`src/rtl/alu_pkg.sv`:
```
// alu_pkg: shared constants for the ALU command issuer.
//   - ALU_W          : datapath width of the attached ALU
//   - OP_*           : 4-bit command opcodes (OP_ILLEGAL has no ALU mapping)
//   - SEL_*          : 5-bit ALU select codes
//   - state_e        : issuer FSM state encoding
package alu_pkg;

    localparam int ALU_W = 8;

    localparam logic [3:0] OP_PASS    = 4'd0;
    localparam logic [3:0] OP_INC     = 4'd1;
    localparam logic [3:0] OP_ADD     = 4'd2;
    localparam logic [3:0] OP_ADDC    = 4'd3;
    localparam logic [3:0] OP_ADDNB   = 4'd4;
    localparam logic [3:0] OP_ADDNB1  = 4'd5;
    localparam logic [3:0] OP_DEC     = 4'd6;
    localparam logic [3:0] OP_PASSC   = 4'd7;
    localparam logic [3:0] OP_AND     = 4'd8;
    localparam logic [3:0] OP_OR      = 4'd9;
    localparam logic [3:0] OP_XOR     = 4'd10;
    localparam logic [3:0] OP_NOTA    = 4'd11;
    localparam logic [3:0] OP_SHL     = 4'd12;
    localparam logic [3:0] OP_SHR     = 4'd13;
    localparam logic [3:0] OP_CLR     = 4'd14;
    localparam logic [3:0] OP_ILLEGAL = 4'd15;

    localparam logic [4:0] SEL_PASS  = 5'b00000;
    localparam logic [4:0] SEL_ADD   = 5'b00001;
    localparam logic [4:0] SEL_ADDNB = 5'b00010;
    localparam logic [4:0] SEL_DEC   = 5'b00011;
    localparam logic [4:0] SEL_AND   = 5'b00100;
    localparam logic [4:0] SEL_OR    = 5'b00101;
    localparam logic [4:0] SEL_XOR   = 5'b00110;
    localparam logic [4:0] SEL_NOTA  = 5'b00111;
    localparam logic [4:0] SEL_SHL   = 5'b01000;
    localparam logic [4:0] SEL_SHR   = 5'b10000;
    localparam logic [4:0] SEL_CLR   = 5'b11000;

    typedef enum logic [1:0] {
        ST_IDLE  = 2'd0,
        ST_DRIVE = 2'd1,
        ST_CAPT  = 2'd2,
        ST_RESP  = 2'd3
    } state_e;

endpackage

```
`src/rtl/alu_op_decode.sv`:
```
// alu_op_decode: combinational opcode -> ALU control translation.
//   op_i      in   4   command opcode
//   sel_o     out  5   ALU select code
//   cin_o     out  1   ALU carry-in
//   illegal_o out  1   opcode has no ALU mapping
// Only the sixteen table entries can ever be produced, so the ALU's
// undefined select codes are never driven.
module alu_op_decode
    import alu_pkg::*;
(
    input  logic [3:0] op_i,
    output logic [4:0] sel_o,
    output logic       cin_o,
    output logic       illegal_o
);

    // Opcode table lookup; unmapped opcodes fall back to PASS with illegal set.
    always_comb begin
        sel_o     = SEL_PASS;
        cin_o     = 1'b0;
        illegal_o = 1'b0;
        case (op_i)
            OP_PASS:    begin sel_o = SEL_PASS;  cin_o = 1'b0; end
            OP_INC:     begin sel_o = SEL_PASS;  cin_o = 1'b1; end
            OP_ADD:     begin sel_o = SEL_ADD;   cin_o = 1'b0; end
            OP_ADDC:    begin sel_o = SEL_ADD;   cin_o = 1'b1; end
            OP_ADDNB:   begin sel_o = SEL_ADDNB; cin_o = 1'b0; end
            OP_ADDNB1:  begin sel_o = SEL_ADDNB; cin_o = 1'b1; end
            OP_DEC:     begin sel_o = SEL_DEC;   cin_o = 1'b0; end
            OP_PASSC:   begin sel_o = SEL_DEC;   cin_o = 1'b1; end
            OP_AND:     begin sel_o = SEL_AND;   cin_o = 1'b0; end
            OP_OR:      begin sel_o = SEL_OR;    cin_o = 1'b0; end
            OP_XOR:     begin sel_o = SEL_XOR;   cin_o = 1'b0; end
            OP_NOTA:    begin sel_o = SEL_NOTA;  cin_o = 1'b0; end
            OP_SHL:     begin sel_o = SEL_SHL;   cin_o = 1'b0; end
            OP_SHR:     begin sel_o = SEL_SHR;   cin_o = 1'b0; end
            OP_CLR:     begin sel_o = SEL_CLR;   cin_o = 1'b0; end
            OP_ILLEGAL: begin illegal_o = 1'b1; end
            default:    begin illegal_o = 1'b1; end
        endcase
    end

endmodule

```
`src/rtl/alu_op_issuer.sv`:
```
// alu_op_issuer: command-side initiator for an 8-bit combinational ALU.
//   clk, rst                     clock, synchronous active-high reset
//   cmd_valid/cmd_ready          command handshake
//   cmd_op, cmd_a, cmd_b, cmd_acc opcode, operands, use-accumulator flag
//   alu_sel/alu_cin/alu_a/alu_b  registered drive to the ALU
//   alu_y                        combinational ALU result
//   rsp_valid/rsp_ready          response handshake
//   rsp_data, rsp_zero, rsp_err  result, zero flag, illegal-opcode flag
//   acc                          accumulator (result of last legal op)
// Sequence per op: IDLE (accept) -> DRIVE (ALU inputs settle, capture y)
// -> CAPT (raise rsp_valid) -> RESP (wait for rsp_ready) -> IDLE.
module alu_op_issuer
    import alu_pkg::*;
#(
    parameter int W   = ALU_W,
    parameter int OPW = 4
) (
    input  logic           clk,
    input  logic           rst,
    input  logic           cmd_valid,
    output logic           cmd_ready,
    input  logic [OPW-1:0] cmd_op,
    input  logic [W-1:0]   cmd_a,
    input  logic [W-1:0]   cmd_b,
    input  logic           cmd_acc,
    output logic [4:0]     alu_sel,
    output logic           alu_cin,
    output logic [W-1:0]   alu_a,
    output logic [W-1:0]   alu_b,
    input  logic [W-1:0]   alu_y,
    output logic           rsp_valid,
    input  logic           rsp_ready,
    output logic [W-1:0]   rsp_data,
    output logic           rsp_zero,
    output logic           rsp_err,
    output logic [W-1:0]   acc
);

    state_e         state_q, state_d;
    logic           cmd_ready_q, cmd_ready_d;
    logic [4:0]     alu_sel_q, alu_sel_d;
    logic           alu_cin_q, alu_cin_d;
    logic [W-1:0]   alu_a_q, alu_a_d;
    logic [W-1:0]   alu_b_q, alu_b_d;
    logic           rsp_valid_q, rsp_valid_d;
    logic [W-1:0]   rsp_data_q, rsp_data_d;
    logic           rsp_zero_q, rsp_zero_d;
    logic           rsp_err_q, rsp_err_d;
    logic [W-1:0]   acc_q, acc_d;

    logic [4:0]     dec_sel_s;
    logic           dec_cin_s;
    logic           dec_illegal_s;

    alu_op_decode u_decode (
        .op_i      (cmd_op[3:0]),
        .sel_o     (dec_sel_s),
        .cin_o     (dec_cin_s),
        .illegal_o (dec_illegal_s)
    );

    // Next-state and next-register logic; every register holds by default.
    always_comb begin
        state_d     = state_q;
        alu_sel_d   = alu_sel_q;
        alu_cin_d   = alu_cin_q;
        alu_a_d     = alu_a_q;
        alu_b_d     = alu_b_q;
        rsp_valid_d = rsp_valid_q;
        rsp_data_d  = rsp_data_q;
        rsp_zero_d  = rsp_zero_q;
        rsp_err_d   = rsp_err_q;
        acc_d       = acc_q;
        case (state_q)
            ST_IDLE: begin
                if (cmd_valid && cmd_ready_q) begin
                    if (dec_illegal_s) begin
                        // Illegal op skips the ALU entirely; ALU regs and acc keep their values.
                        state_d     = ST_RESP;
                        rsp_valid_d = 1'b1;
                        rsp_err_d   = 1'b1;
                        rsp_data_d  = {W{1'b0}};
                        rsp_zero_d  = 1'b1;
                    end else begin
                        state_d   = ST_DRIVE;
                        alu_sel_d = dec_sel_s;
                        alu_cin_d = dec_cin_s;
                        alu_a_d   = cmd_acc ? acc_q : cmd_a;
                        alu_b_d   = cmd_b;
                    end
                end else begin
                    state_d = ST_IDLE;
                end
            end
            ST_DRIVE: begin
                // ALU inputs have been stable for a full cycle; take y now.
                rsp_data_d = alu_y;
                acc_d      = alu_y;
                rsp_err_d  = 1'b0;
                state_d    = ST_CAPT;
            end
            ST_CAPT: begin
                rsp_valid_d = 1'b1;
                rsp_zero_d  = (rsp_data_q == {W{1'b0}});
                state_d     = ST_RESP;
            end
            ST_RESP: begin
                if (rsp_valid_q && rsp_ready) begin
                    rsp_valid_d = 1'b0;
                    state_d     = ST_IDLE;
                end else begin
                    state_d = ST_RESP;
                end
            end
            default: begin
                state_d = ST_IDLE;
            end
        endcase
        // cmd_ready is registered and tracks the state we are about to enter,
        // so it rises the cycle after a response handshake.
        cmd_ready_d = (state_d == ST_IDLE);
    end

    // State, operand, accumulator and response registers.
    always_ff @(posedge clk) begin
        if (rst) begin
            state_q     <= ST_IDLE;
            cmd_ready_q <= 1'b1;
            alu_sel_q   <= 5'b00000;
            alu_cin_q   <= 1'b0;
            alu_a_q     <= {W{1'b0}};
            alu_b_q     <= {W{1'b0}};
            rsp_valid_q <= 1'b0;
            rsp_data_q  <= {W{1'b0}};
            rsp_zero_q  <= 1'b0;
            rsp_err_q   <= 1'b0;
            acc_q       <= {W{1'b0}};
        end else begin
            state_q     <= state_d;
            cmd_ready_q <= cmd_ready_d;
            alu_sel_q   <= alu_sel_d;
            alu_cin_q   <= alu_cin_d;
            alu_a_q     <= alu_a_d;
            alu_b_q     <= alu_b_d;
            rsp_valid_q <= rsp_valid_d;
            rsp_data_q  <= rsp_data_d;
            rsp_zero_q  <= rsp_zero_d;
            rsp_err_q   <= rsp_err_d;
            acc_q       <= acc_d;
        end
    end

    assign cmd_ready = cmd_ready_q;
    assign alu_sel   = alu_sel_q;
    assign alu_cin   = alu_cin_q;
    assign alu_a     = alu_a_q;
    assign alu_b     = alu_b_q;
    assign rsp_valid = rsp_valid_q;
    assign rsp_data  = rsp_data_q;
    assign rsp_zero  = rsp_zero_q;
    assign rsp_err   = rsp_err_q;
    assign acc       = acc_q;

endmodule
```
`config.mk`:
```
export PLATFORM = ihp-sg13g2
export DESIGN_NAME = alu_op_issuer
export DESIGN_NICKNAME = d
export VERILOG_FILES = /design/src/rtl/alu_pkg.sv /design/src/rtl/alu_op_decode.sv /design/src/rtl/alu_op_issuer.sv
export SDC_FILE = /design/constraint.sdc
export NUM_CORES = 1
export LEC_CHECK = 0
export BUFFER_PORTS_ARGS = -buffer_cell sg13g2_buf_2
export CAP_MARGIN = 20
export CORE_MARGIN = 20
export CORE_UTILIZATION = 51
export CTS_CLUSTER_DIAMETER = 50
export DETAILED_ROUTE_END_ITERATION = 6
export GPL_TIMING_DRIVEN = 0
export PLACE_DENSITY = 0.81
export SETUP_SLACK_MARGIN = 0.2
export SLEW_MARGIN = 20
export SYNTH_ARGS = -nofsm -noshare
export SYNTH_HDL_FRONTEND = slang
export SYNTH_SLANG_ARGS = --single-unit
export TNS_END_PERCENT = 10
```
`constraint.sdc`:
```
create_clock -name clk -period 1.15 [get_ports clk]
set_input_delay 0.1725 -clock clk [delete_from_list [all_inputs] [get_ports clk]]
set_output_delay 0.1725 -clock clk [all_outputs]
set_load 0.02 [all_outputs]
```
# Word level (Yosys, flattened, before mapping)
# Index checks and enable logic that the tools add are counted.
[word_totals]
ff_bits = 44
inputBits = 33
out_inout_bits = 42
word_cells = 66
[op_classes]
eq_ne = 21
mux = 17
bitwise_logic = 1
n_reduce_logical = 16
[ops]
columns = ["operator", "n"]
rows = [
  ["case mux 5 bit (10 select lines)", 1],
  ["== test 4 bit, second input constant", 8],
  ["two-way mux 8 bit", 3],
  ["== test 4 x 3 -> 1 bit, second input constant", 4],
  ["case mux 8 bit (2 select lines)", 1],
  ["AND reduction 3 bit", 3],
  ["== test 4 x 2 -> 1 bit, second input constant", 2],
  ["zero test 8 bit", 1],
  ["case mux 2 bit (4 select lines)", 1],
  ["two-way mux 2 bit", 3],
  ["!= test 2 bit, second input constant", 3],
  ["OR reduction 2 bit", 3],
  ["two-way mux 1 bit", 5],
  ["== test 2 bit, second input constant", 2],
  ["== test 4 x 1 -> 1 bit, second input constant", 1],
  ["zero test 2 bit", 2],
  ["case mux 1 bit (2 select lines)", 2],
  ["AND reduction 4 bit", 1],
  ["nonzero test 2 bit", 2],
  ["OR reduction 4 bit", 1],
  ["case mux 1 bit (3 select lines)", 1],
  ["nonzero test 3 bit", 1],
  ["== test 2 x 1 -> 1 bit, second input constant", 1],
  ["logical AND 1 bit", 2],
  ["inverter 1 bit", 1],
]

# Logic depth before layout (Yosys ltp)
# Gate-level depths: netlist of run 1.
[depth]
word_depth = 6
ltp_mapped = 6
depth_no_buf = 4

# Hierarchy
# From an unflattened synthesis of run 1, not the netlist that was laid out.
[hier_totals]
cells_unflattened = 231
hier_area_um2 = 4095.1
[by_module_without_submodules]
columns = ["mod", "n_inst", "cells_per_inst", "area_each_um2", "seq_area_each_um2"]
rows = [
  ["alu_op_issuer", 1, 219, 3975.4, 2155.5],
  ["alu_op_decode", 1, 12, 119.8, 0.0],
]

# Worst setup path before layout of run 1
# Ideal clock, no wire load.
[synth_path]
path_kind = "flip-flop to flip-flop"
startpoint = "register cmd_ready_q (netlist: cmd_ready)"
endpoint = "register alu_cin_q (netlist: alu_cin)"
setup_time_ns = 0.126
arrival_ns = 0.752
required_time_ns = 1.024
setup_slack_ns = 0.272
path_stages_with_launch = 6
n_path_buf = 1
period_less_slack_ns = 0.878
cell_sequence = "dfrbpq_1 nand2_1 nor4_2 buf_2 nand3_1 a21oi_1"
[synth_between]
elab_chain_len = 2
[synth_rtl]
columns = ["item", "line_no", "source"]
rows = [
  ["start, declared", "alu_op_issuer.sv:40", "logic cmd_ready_q, cmd_ready_d;"],
  ["start signal, assigned", "alu_op_issuer.sv:140", "cmd_ready_q <= cmd_ready_d;"],
  ["logical AND 1 bit", "alu_op_issuer.sv:76", "if (cmd_valid && cmd_ready_q) begin"],
  ["AND reduction 3 bit (no source line)", "--", ""],
  ["end signal, assigned", "alu_op_issuer.sv:142", "alu_cin_q <= alu_cin_d;"],
  ["end, declared", "alu_op_issuer.sv:42", "logic alu_cin_q, alu_cin_d;"],
]
# Every way passes these cells.
# A chain may end at the register's enable or synchronous reset.

# Worst setup path in the final report of run 1
[layout_path]
startpoint = "register state_q[1]"
endpoint = "register alu_sel_q[1] (netlist: alu_sel[1])"
[layout_between]
elab_chain_len = 2
[layout_rtl]
columns = ["item", "line_no", "source"]
rows = [
  ["start, declared", "alu_op_issuer.sv:39", "state_e state_q, state_d;"],
  ["start signal, assigned", "alu_op_issuer.sv:139", "state_q <= state_d;"],
  ["zero test 2 bit", "alu_op_issuer.sv:74", "case (state_q)"],
  ["AND reduction 3 bit (no source line)", "--", ""],
  ["end signal, assigned", "alu_op_issuer.sv:141", "alu_sel_q <= alu_sel_d;"],
  ["end, declared", "alu_op_issuer.sv:41", "logic [4:0] alu_sel_q, alu_sel_d;"],
]
# Every way passes these cells.

==> results of run 1 <==
-- cells in the final DEF (no fill, tap or decap), drive strengths merged --
cell type,n
a21oi,30
a221oi,2
a22oi,3
and2,4
and4,2
buf,115
dfrbpq,44
inv,10
mux2,8
nand2,37
nand2b,3
nand3,3
nand4,2
nor2,26
nor2b,3
nor3,13
nor4,3
o21ai,9
tiehi,44
xor2,1
-- logic make-up (layout without fill, tap and decap cells) --
logic type,Yosys count,in the layout,share of synthesized area [%]
compound gates,44,44,11.4
simple gates,96,96,21.4
other cells,1,44,0.196
buf+inv,19,125,4.55
flops,44,44,58.2
mux,8,8,3.92
xor+xnor,1,1,0.392
-- repair_timing --
action                     in CTS  in global routing
setup buffers                   9                  2
hold buffers                    0                  0
pin swaps                       6                  6
setup endpoints to repair      19                 38
gates resized for setup        13                  8
-- cell type report --
class,instances,area (sq um),area share [%]
Buffer,13,145,2.86
Timing Repair Buffer,93,865,17.1
Inverter,6,32.7,0.644
Clock inverter,4,21.8,0.429
Multi-Input combinational cell,149,1400,27.6
Tie cell,44,319,6.29
Clock buffer,9,131,2.58
Sequential cell,44,2160,42.5
-- worst max-delay path, stage by stage, from the launching register on --
cell and delay (ns):
dfrbpq_1 0.19, buf_8 0.08, nor4_2 0.19, buf_2 0.14
buf_8 0.09, nor2_1 0.04, nor3_1 0.09
-- power groups by stage --
stage | clock network [mW] | registers (mW) | logic (mW)
after CTS | 0.652 | 2.30 | 0.632
after detailed placement | 0 | 2.33 | 0.582
final | 0.637 | 2.30 | 0.654
after global placement | 0 | 2.32 | 0.549
after global routing | 0.710 | 2.31 | 0.714
after floorplan | 0 | 2.39 | 0.277
-- state kept, by name, summed over array words and instances (netlist names) --
name / count
acc: 8
alu_a: 8
alu_b: 8
alu_cin: 1
alu_sel: 5
cmd_ready: 1
rsp_data: 8
rsp_err: 1
rsp_valid: 1
rsp_zero: 1
state_q: 2
-- stage by stage --
| stage | TNS [ns] | utilization (%) |
|---|---|---|
| after floorplan | 0 | - |
| after global placement | 0 | 69.3 |
| after detailed placement | -0.120 | 70.4 |
| after CTS | 0 | 74.4 |
| after global routing | 0 | 75.2 |
| final | 0 | 75.2 |
-- routing by layer --
layer / up-vias / global-route usage, % / wire length, um
Metal5: - / 0 / 0
Metal4: 0 / 0 / 116
Metal3: 30 / 11.2 / 3590
Metal2: 853 / 19.8 / 4850
Metal1: 1009 / - / -
-- how the worst max path moves through the flow --
stage,end,slack (ns),cells after the start
floorplan,alu_cin$_SDFFE_PP0P_,0.27,5
global placement,alu_cin$_SDFFE_PP0P_,0.16,6
detailed placement,alu_cin$_SDFFE_PP0P_,-0.04,7
CTS,alu_cin$_SDFFE_PP0P_,0.19,6
global route,alu_sel[1]$_SDFFE_PP0P_,0.12,6
finish,alu_sel[1]$_SDFFE_PP0P_,0.20,6
==> summary.md, run 1 <==
| Metric | Value |
|---|---|
| Max H-tree Level | `3` |
| Slew headroom | `91.0%` |
| Die height | `125 um` |
| Design area | `5070 sq um` |
| Synth Instances | `213` |
| Final Max Tran Viols | `0` |
| CTS max path bufs | `2` |
| Register-to-Register Path Depth | `6` |
| FF+latch count, synth | `44` |
| Fill cell count | `330` |
| DP Cell Count | `338` |
| Net Sw Frac | `21.1%` |
| Initial Utilization | `55.0%` |
| Clock skew | `0.00514 ns` |
| N_diodes | `0` |
| Critical path launch point | `state_q[1]$_SDFF_PP0_` |
| Net load switching power | `0.757 mW` |
| Worst skew pair latency | `0.23 ns` |
| Pwr dens | `709 nW/um^2` |
| Max-fanout violation count | `0` |
| Final Instance Count excl. Fillers | `362` |
| Worst path required time | `1.24 ns` |
| Buffers on Ports | `72` |
| Worst Path Arrival | `1.04 ns` |
| Worst-path clk slew | `0.05 ns` |
| Largest net degree at the start of global routing | `9` |
| Hold Path Depth | `3` |
| CTS sink cnt | `44` |
| Number of CTS-inserted buffers | `9` |
| Count leader, synth | `dfrbpq_1` |
| Reg power frac | `64.1%` |
| Leak pwr | `131 nW` |
| Crit path max fanout | `8` |
| Synth Warn # | `1` |
| TAP cells | `0` |
| Worst Hold End | `alu_b[7]$_SDFFE_PP0P_` |
| Top cells by area, synth | `dfrbpq_1 58%, nand2_1 7.2%, a21oi_1 7.1%` |
| Vias in the first global route | `1953` |
| Area grow syn2layout | `36.9%` |
| Share of post-route cells with drive strength above 1 | `28.7%` |
| Worst hold path class | `primary input to flop` |
| Seq/Total Area, Yosys | `58.2%` |
| Fin Hold WS | `0.113 ns` |
| RSZ-0062 raised after global routing | `yes` |
| RD Place Congestion | `0.511` |
| Total GRT Usage | `7.49%` |
| Syn_area_per_cell | `17.4 sq um` |
| Reg-to-Reg End | `alu_sel[1]$_SDFFE_PP0P_` |
| # rows | `21` |
| Max-cap violations | `0` |
| Drt pass-1 iters | `4` |
| Commonest cells in the synthesized netlist | `44 x dfrbpq_1, 37 x nand2_1, 29 x a21oi_1, 24 x nor2_1, 13 x nor3_1` |
| CTS tree | `done` |
| Hold Crit Start | `cmd_b[7]` |
| Clock Power Share | `17.7%` |
| Post-layout minimum cycle time | `0.952 ns` |
| Core ar. | `6740 sq um` |
| Layout Nets | `393` |
| Boundary Pins | `75` |
| Initial antenna violation count | `0` |
| CTS root buffer | `buf_4` |
| Crit path kind | `flop to flop` |
| DP Area | `4740 sq um` |
| Detailed router's first-iteration violation count | `60` |
| Final hold violations | `0` |
| Yosys top cell area share | `58.2%` |
| Overflow after GRT | `0` |
| Total power draw | `3.59 mW` |
| Pre-CTS setup slack | `-0.0355 ns` |
| Startpoint Class | `flop` |
| Status | `completed` |
| Kind of end point of the critical path | `flop` |
| Cell Int Power | `2.84 mW` |
| Reg2reg setup slack | `0.20 ns` |
| Worst setup margin | `0.198 ns` |
| Detailed-route via count | `1892` |
| Combinational Power Share | `18.2%` |
| WL final | `8550 um` |
| Die X | `125 um` |
| WL per Instance | `23.6 um` |
| First-pass GRT wire length | `12700 um` |
| Die area | `15700 sq um` |
| DRC | `0` |
| Fmax | `1050 MHz` |
| Synth cell types | `26` |
| Peak VDD IR | `0.0104 V` |
| DR vias/cell | `5.23` |
| Final setup violation count | `0` |
| Post-route ant nets | `0` |
| Cell taking the most area after synthesis | `dfrbpq_1` |
| Synthesized area | `3710 sq um` |
| Worst-margin pin slew | `0.225 ns` |
| Period utilisation layout | `82.8%` |
| Worst r2r src | `state_q[1]$_SDFF_PP0_` |
| DP HPWL | `6860 um` |
| Main synth FF type | `dfrbpq_1` |
(Power assumes the default switching activity.)
==> run 2: changes to the inputs <==
- CORE_UTILIZATION: 51 -> 46
- PLACE_DENSITY: 0.81 -> 0.77
- clock period: 1.15 -> 0.8 ns (I/O delays scaled with it)
==> summary.md, run 2 (same netlist as run 1, synthesis figures left out) <==
| Metric | Value |
|---|---|
| N_diodes | `0` |
| WL final | `9350 um` |
| DRC | `0` |
| Final setup violation count | `43` |
| Commonest non-fill, non-tap cell in the layout | `buf_8` |
| First-pass GRT wire length | `13900 um` |
| WL per Instance | `25.7 um` |
| Vias in the first global route | `1990` |
| Max-fanout violation count | `0` |
| Hold Path Depth | `3` |
| Hold Crit Start | `alu_y[3]` |
| Final Max Tran Viols | `0` |
| Drt pass-1 iters | `4` |
| Final hold violations | `0` |
| CTS max path bufs | `2` |
| TAP cells | `0` |
| Post-layout minimum cycle time | `0.962 ns` |
| Wire length on Metal4 | `217 um` |
| Worst-path clk slew | `0.05 ns` |
| Fmax | `1040 MHz` |
| Detailed router's first-iteration violation count | `119` |
| Clock skew | `0.00415 ns` |
| Worst setup margin | `-0.162 ns` |
| CTS root buffer | `buf_4` |
| CTS tree | `done` |
| Detailed-route via count | `1913` |
| Peak VDD IR | `0.0101 V` |
| Boundary Pins | `75` |
| Design area | `5930 sq um` |
| Die height | `130 um` |
| Worst path required time | `0.89 ns` |
| Final Instance Count excl. Fillers | `364` |
| Largest net degree at the start of global routing | `9` |
| Worst hold path class | `primary input to flop` |
| Post-route ant nets | `0` |
| Leak pwr | `177 nW` |
| Overflow after GRT | `0` |
| Crit path kind | `flop to flop` |
| Pre-CTS setup slack | `-0.293 ns` |
| Pwr dens | `956 nW/um^2` |
| Share of post-route cells with drive strength above 1 | `48.1%` |
| Worst r2r src | `state_q[1]$_SDFF_PP0_` |
| Most frequent cells in the layout | `46 x buf_8, 44 x tiehi, 40 x buf_2` |
| # rows | `23` |
| Worst Path Arrival | `1.05 ns` |
| GR Layer Usage Metal3 | `10.2%` |
| Layout Nets | `392` |
| Failing checks | `negative setup slack` |
| DR vias/cell | `5.26` |
| Total GRT Usage | `7.51%` |
| GR Metal4 Demand/Resource | `0%` |
| CTS sink cnt | `44` |
| Die area | `16800 sq um` |
| Crit path max fanout | `4` |
| Die X | `130 um` |
| Status | `complete, but fails checks` |
| Reg-to-Reg End | `alu_b[5]$_SDFFE_PP0P_` |
| GR Layer Usage Metal2 | `21.4%` |
| Initial antenna violation count | `0` |
| Period utilisation layout | `120%` |
| Worst Hold End | `rsp_data[3]$_SDFFE_PP0P_` |
| Metal3 wire len | `3550 um` |
| Reg2reg setup slack | `-0.16 ns` |
| Slew headroom | `90.9%` |
| Initial Utilization | `47.8%` |
| Worst skew pair latency | `0.23 ns` |
| Worst-margin pin slew | `0.229 ns` |
| RD Place Congestion | `0.520` |
| DRT Metal2 WL | `5590 um` |
| Core ar. | `7760 sq um` |
| DP Cell Count | `338` |
| Global routing's busiest layer | `Metal2` |
| Startpoint Class | `flop` |
| RSZ-0062 raised after global routing | `yes` |
| DP HPWL | `6910 um` |
| Max-cap violations | `0` |
| DP Area | `4760 sq um` |
| Register-to-Register Path Depth | `6` |
| Max H-tree Level | `3` |
| Area grow syn2layout | `59.9%` |
| Number of CTS-inserted buffers | `9` |
| Kind of end point of the critical path | `flop` |
| Buffers on Ports | `72` |
run 2: changes by cell type in the layout (fill, tap and decap cells not counted), sizes merged:
cell / change
buf: +2
run 2: worst max-delay path: stages, from the launching register on:
cell and delay, ns:
dfrbpq_1 0.19, buf_8 0.08, nor4_2 0.17, buf_2 0.15
buf_8 0.09, nand2_2 0.05, a21oi_1 0.10
run 2: worst max path at each step:
stage                                      from               endpoint  slack, ns  depth (start not counted)
after floorplan            cmd_ready$_SDFF_PP1_   alu_cin$_SDFFE_PP0P_      -0.01                          5
after global placement                cmd_op[3]   alu_cin$_SDFFE_PP0P_      -0.12                          6
after detailed placement              cmd_op[3]  alu_b[1]$_SDFFE_PP0P_      -0.29                          7
after CTS                 state_q[0]$_SDFF_PP0_  alu_a[1]$_SDFFE_PP0P_      -0.13                          6
after global routing      state_q[0]$_SDFF_PP0_  alu_b[5]$_SDFFE_PP0P_      -0.22                          7
final                     state_q[1]$_SDFF_PP0_  alu_b[5]$_SDFFE_PP0P_      -0.16                          6
run 2: cell type report:
type	instances	area, sq um
sequential	44	2220
fill	309	1840
multi-input combinational	149	1540
timing repair buffer	92	1490
tie	44	319
clock buffer	12	152
buffer	13	147
inverter	6	32.7
clock inverter	4	21.8
run 2: per-layer routing:
metal   vias to the layer above  share of wire [%]
Metal1                     1010                  -
Metal2                      873                 60
Metal3                       30                 38
Metal4                        0                2.3
Metal5                        -                  0
run 2: timing repair:
action | 4_1_cts | 5_1_grt
hold buffers | 0 | 0
resized for setup | 98 | 35
pin swaps | 26 | 12
hold endpoints to repair | 0 | 0
setup buffers | 8 | 2
endpoints found under the setup margin | 86 | 86
run 2: stage by stage:
stage	hold slack, ns	utilization [%]	power, mW	TNS, ns
after floorplan	0.226	-	3.84	-0.0891
after global placement	0.277	60.3	4.14	-3.18
after detailed placement	0.291	61.3	4.19	-7.34
after CTS	0.0523	73.3	5.51	-2.43
after global routing	0.0441	76.3	5.87	-5.61
final	0.0610	76.3	5.66	-3.25
run 2: report_power, final:
group	internal, mW	switching (mW)	total [mW]
clock	0.471	0.531	1.00
combinational	0.699	0.582	1.28
sequential	3.27	0.114	3.38
==> run 3: changes to the inputs <==
- ABC_AREA: default -> 1
- CORE_UTILIZATION: 46 -> 45
- PLACE_DENSITY: 0.77 -> 0.76
==> summary.md, run 3 <==
| Metric | Value |
|---|---|
| Commonest cells in the synthesized netlist | `53 x a21oi_1, 44 x dfrbpq_1, 39 x nand2_1, 18 x inv_1, 18 x o21ai_1` |
| Synthesized area | `3590 sq um` |
| Total GRT Usage | `7.69%` |
| Largest net degree at the start of global routing | `9` |
| Synth cell types | `20` |
| CP cell instances | `nand2_2, inv_2, nand2_2, nor2_2, buf_8, buf_16, buf_16, buf_16, buf_1, a21oi_1` |
| RSZ-0062 raised after global routing | `yes` |
| Worst-margin pin slew | `0.192 ns` |
| Cell Int Power | `4.60 mW` |
| Boundary Pins | `75` |
| Synth Instances | `215` |
| FF+latch count, synth | `44` |
| Worst path required time | `0.91 ns` |
| Status | `complete, but fails checks` |
| Crit-path most repeated cell | `buf_16` |
| Period utilisation layout | `123%` |
| Hold Crit Start | `cmd_b[1]` |
| Register-to-Register Path Depth | `10` |
| Worst-path clk slew | `0.04 ns` |
| Initial Utilization | `48.7%` |
| DP Cell Count | `344` |
| Yosys top cell area share | `60.0%` |
| CTS max path bufs | `2` |
| Syn_area_per_cell | `16.7 sq um` |
| Metal3 wire len | `3800 um` |
| CTS sink cnt | `44` |
| Worst Hold End | `alu_b[1]$_SDFFE_PP0P_` |
| TAP cells | `0` |
| Area grow syn2layout | `56.5%` |
| Worst skew pair latency | `0.23 ns` |
| Combinational Power Share | `24.8%` |
| Reg power frac | `59.6%` |
| # rows | `22` |
| Worst hold path class | `primary input to flop` |
| DRT Metal2 WL | `4810 um` |
| Peak VDD IR | `0.00635 V` |
| Main synth FF type | `dfrbpq_1` |
| Pre-CTS setup slack | `-0.562 ns` |
| Final Max Tran Viols | `0` |
| Post-route ant nets | `0` |
| Reg2reg setup slack | `-0.18 ns` |
| RD Place Congestion | `0.598` |
| Overflow after GRT | `0` |
| Layout Nets | `403` |
| Worst r2r src | `cmd_ready$_SDFF_PP1_` |
| Final hold violations | `0` |
| Slowest cell delay on critical path | `0.21 ns` |
| Slew headroom | `92.4%` |
| Max-fanout violation count | `0` |
| Hold Path Depth | `3` |
| Crit-path slowest cell | `dfrbpq_2` |
| Fill cell count | `330` |
| Drt pass-1 iters | `4` |
| Pwr dens | `1050 nW/um^2` |
| Worst setup margin | `-0.180 ns` |
| Top cells by area, synth | `dfrbpq_1 60%, a21oi_1 13%, nand2_1 7.9%` |
| Post-layout minimum cycle time | `0.980 ns` |
| Die X | `129 um` |
| Cell taking the most area after synthesis | `dfrbpq_1` |
| Buffers on Ports | `73` |
| Share of post-route cells with drive strength above 1 | `37.6%` |
| Net Sw Frac | `21.8%` |
| Final setup violation count | `39` |
| WL final | `8910 um` |
| Fmax | `1020 MHz` |
| Crit path max fanout | `6` |
| Clock skew | `0.00345 ns` |
| Count leader, synth | `a21oi_1` |
| First-pass GRT wire length | `13700 um` |
| Detailed-route via count | `1892` |
| Max-cap violations | `0` |
| Crit path kind | `flop to flop` |
| DR vias/cell | `5.09` |
| Worst Path Arrival | `1.09 ns` |
| Initial antenna violation count | `0` |
| Max H-tree Level | `3` |
| Kind of end point of the critical path | `flop` |
| Synth Warn # | `1` |
| Startpoint Class | `flop` |
| Core ar. | `7380 sq um` |
| Wire length on Metal4 | `264 um` |
| Commonest non-fill, non-tap cell in the layout | `buf_2` |
| Die area | `16700 sq um` |
| DP HPWL | `6870 um` |
| Die height | `129 um` |
| Net load switching power | `1.28 mW` |
| DRC | `0` |
| Failing checks | `negative setup slack` |
| Detailed router's first-iteration violation count | `100` |
| Vias in the first global route | `1999` |
| CTS tree | `done` |
| Reg-to-Reg End | `alu_b[6]$_SDFFE_PP0P_` |
| N_diodes | `0` |
| Leak pwr | `159 nW` |
| Seq/Total Area, Yosys | `60.0%` |
| Number of CTS-inserted buffers | `9` |
| WL per Instance | `23.9 um` |
| Clock Power Share | `15.6%` |
| Final Instance Count excl. Fillers | `372` |
| CTS root buffer | `buf_4` |
| Most frequent cells in the layout | `52 x buf_2, 51 x a21oi_1, 44 x tiehi` |
-- run 3: cell count changes after synthesis, moves of 4 or more --
| cell | previous run | this run |
|---|---|---|
| a21oi_1 | 29 | 53 |
| and2_1 | 4 | 0 |
| buf_1 | 7 | 3 |
| inv_1 | 6 | 18 |
| mux2_1 | 8 | 0 |
| nor2_1 | 24 | 8 |
| nor2b_1 | 3 | 10 |
| nor3_1 | 13 | 1 |
| o21ai_1 | 9 | 18 |
-- run 3: power groups by stage --
stage	registers, mW	clock network [mW]	logic (mW)
6_report	3.51	0.920	1.46
5_1_grt	3.53	1.01	1.57
4_1_cts	3.49	0.934	1.36
3_5_place_dp	3.46	0	0.973
3_3_place_gp	3.45	0	0.919
2_1_floorplan	3.58	0	0.432
-- run 3: logic make-up (layout without fill, tap and decap cells) --
group | Yosys count | in the layout | share of synthesized area, %
AO/OA/AOI/OAI | 74 | 74 | 18.9
buffers and inverters | 29 | 143 | 6.11
flip-flops | 44 | 44 | 60.0
other | 1 | 44 | 0.202
AND/OR/NAND/NOR | 67 | 67 | 14.8
-- run 3: layout make-up --
class	count	area, sq um	share of cell area [%]
tie cells	44	319	5.68
multi-input cells	141	1250	22.3
clock inverters	4	21.8	0.387
flip-flops and latches	44	2200	39.1
plain buffers	10	151	2.68
inverters	19	109	1.93
repair buffers	101	1440	25.6
clock buffers	9	131	2.32
-- run 3: metrics by stage --
step | cell area (sq um) | setup TNS (ns) | util (%) | hold WS, ns | total power [mW]
2_1_floorplan | 3940 | -0.300 | - | 0.219 | 4.01
3_3_place_gp | 4600 | -4.19 | 62.3 | 0.284 | 4.37
3_5_place_dp | 4690 | -14.25 | 63.5 | 0.253 | 4.44
4_1_cts | 5460 | -4.75 | 74.0 | 0.00380 | 5.78
5_1_grt | 5630 | -7.27 | 76.2 | 0.0411 | 6.11
6_report | 5630 | -4.50 | 76.2 | 0.0601 | 5.88
-- run 3: layer usage --
metal / track usage, % / share of wire, %
Metal4: 0.371 / 3.0
Metal5: 0 / 0.39
Metal2: 19.6 / 54
Metal3: 11.8 / 43
-- run 3: repair_timing --
| item | in CTS | in global routing |
|---|---|---|
| endpoints found under the setup margin | 86 | 86 |
| setup buffers | 8 | 6 |
| hold endpoints to repair | 0 | 1 |
| gates resized for setup | 67 | 19 |
| hold buffers | 0 | 1 |
| pin swaps | 3 | 4 |
-- run 3: worst max-delay path: cells and delay by family, from the launching register on --
| family | cells | cell delay [ns] |
|---|---|---|
| compound gates | 1 | 0.07 |
| buf+inv | 6 | 0.39 |
| flops | 1 | 0.21 |
| simple gates | 3 | 0.18 |
-- run 3: worst max path at each step --
| stage | from | to |
|---|---|---|
| final | cmd_ready$_SDFF_PP1_ | alu_b[6]$_SDFFE_PP0P_ |
| after global routing | state_q[1]$_SDFF_PP0_ | alu_cin$_SDFFE_PP0P_ |
| after CTS | cmd_ready$_SDFF_PP1_ | alu_cin$_SDFFE_PP0P_ |
| after detailed placement | state_q[0]$_SDFF_PP0_ | alu_cin$_SDFFE_PP0P_ |
| after global placement | cmd_op[1] | rsp_data[0]$_SDFFE_PP0P_ |
| after floorplan | cmd_ready$_SDFF_PP1_ | alu_cin$_SDFFE_PP0P_ |
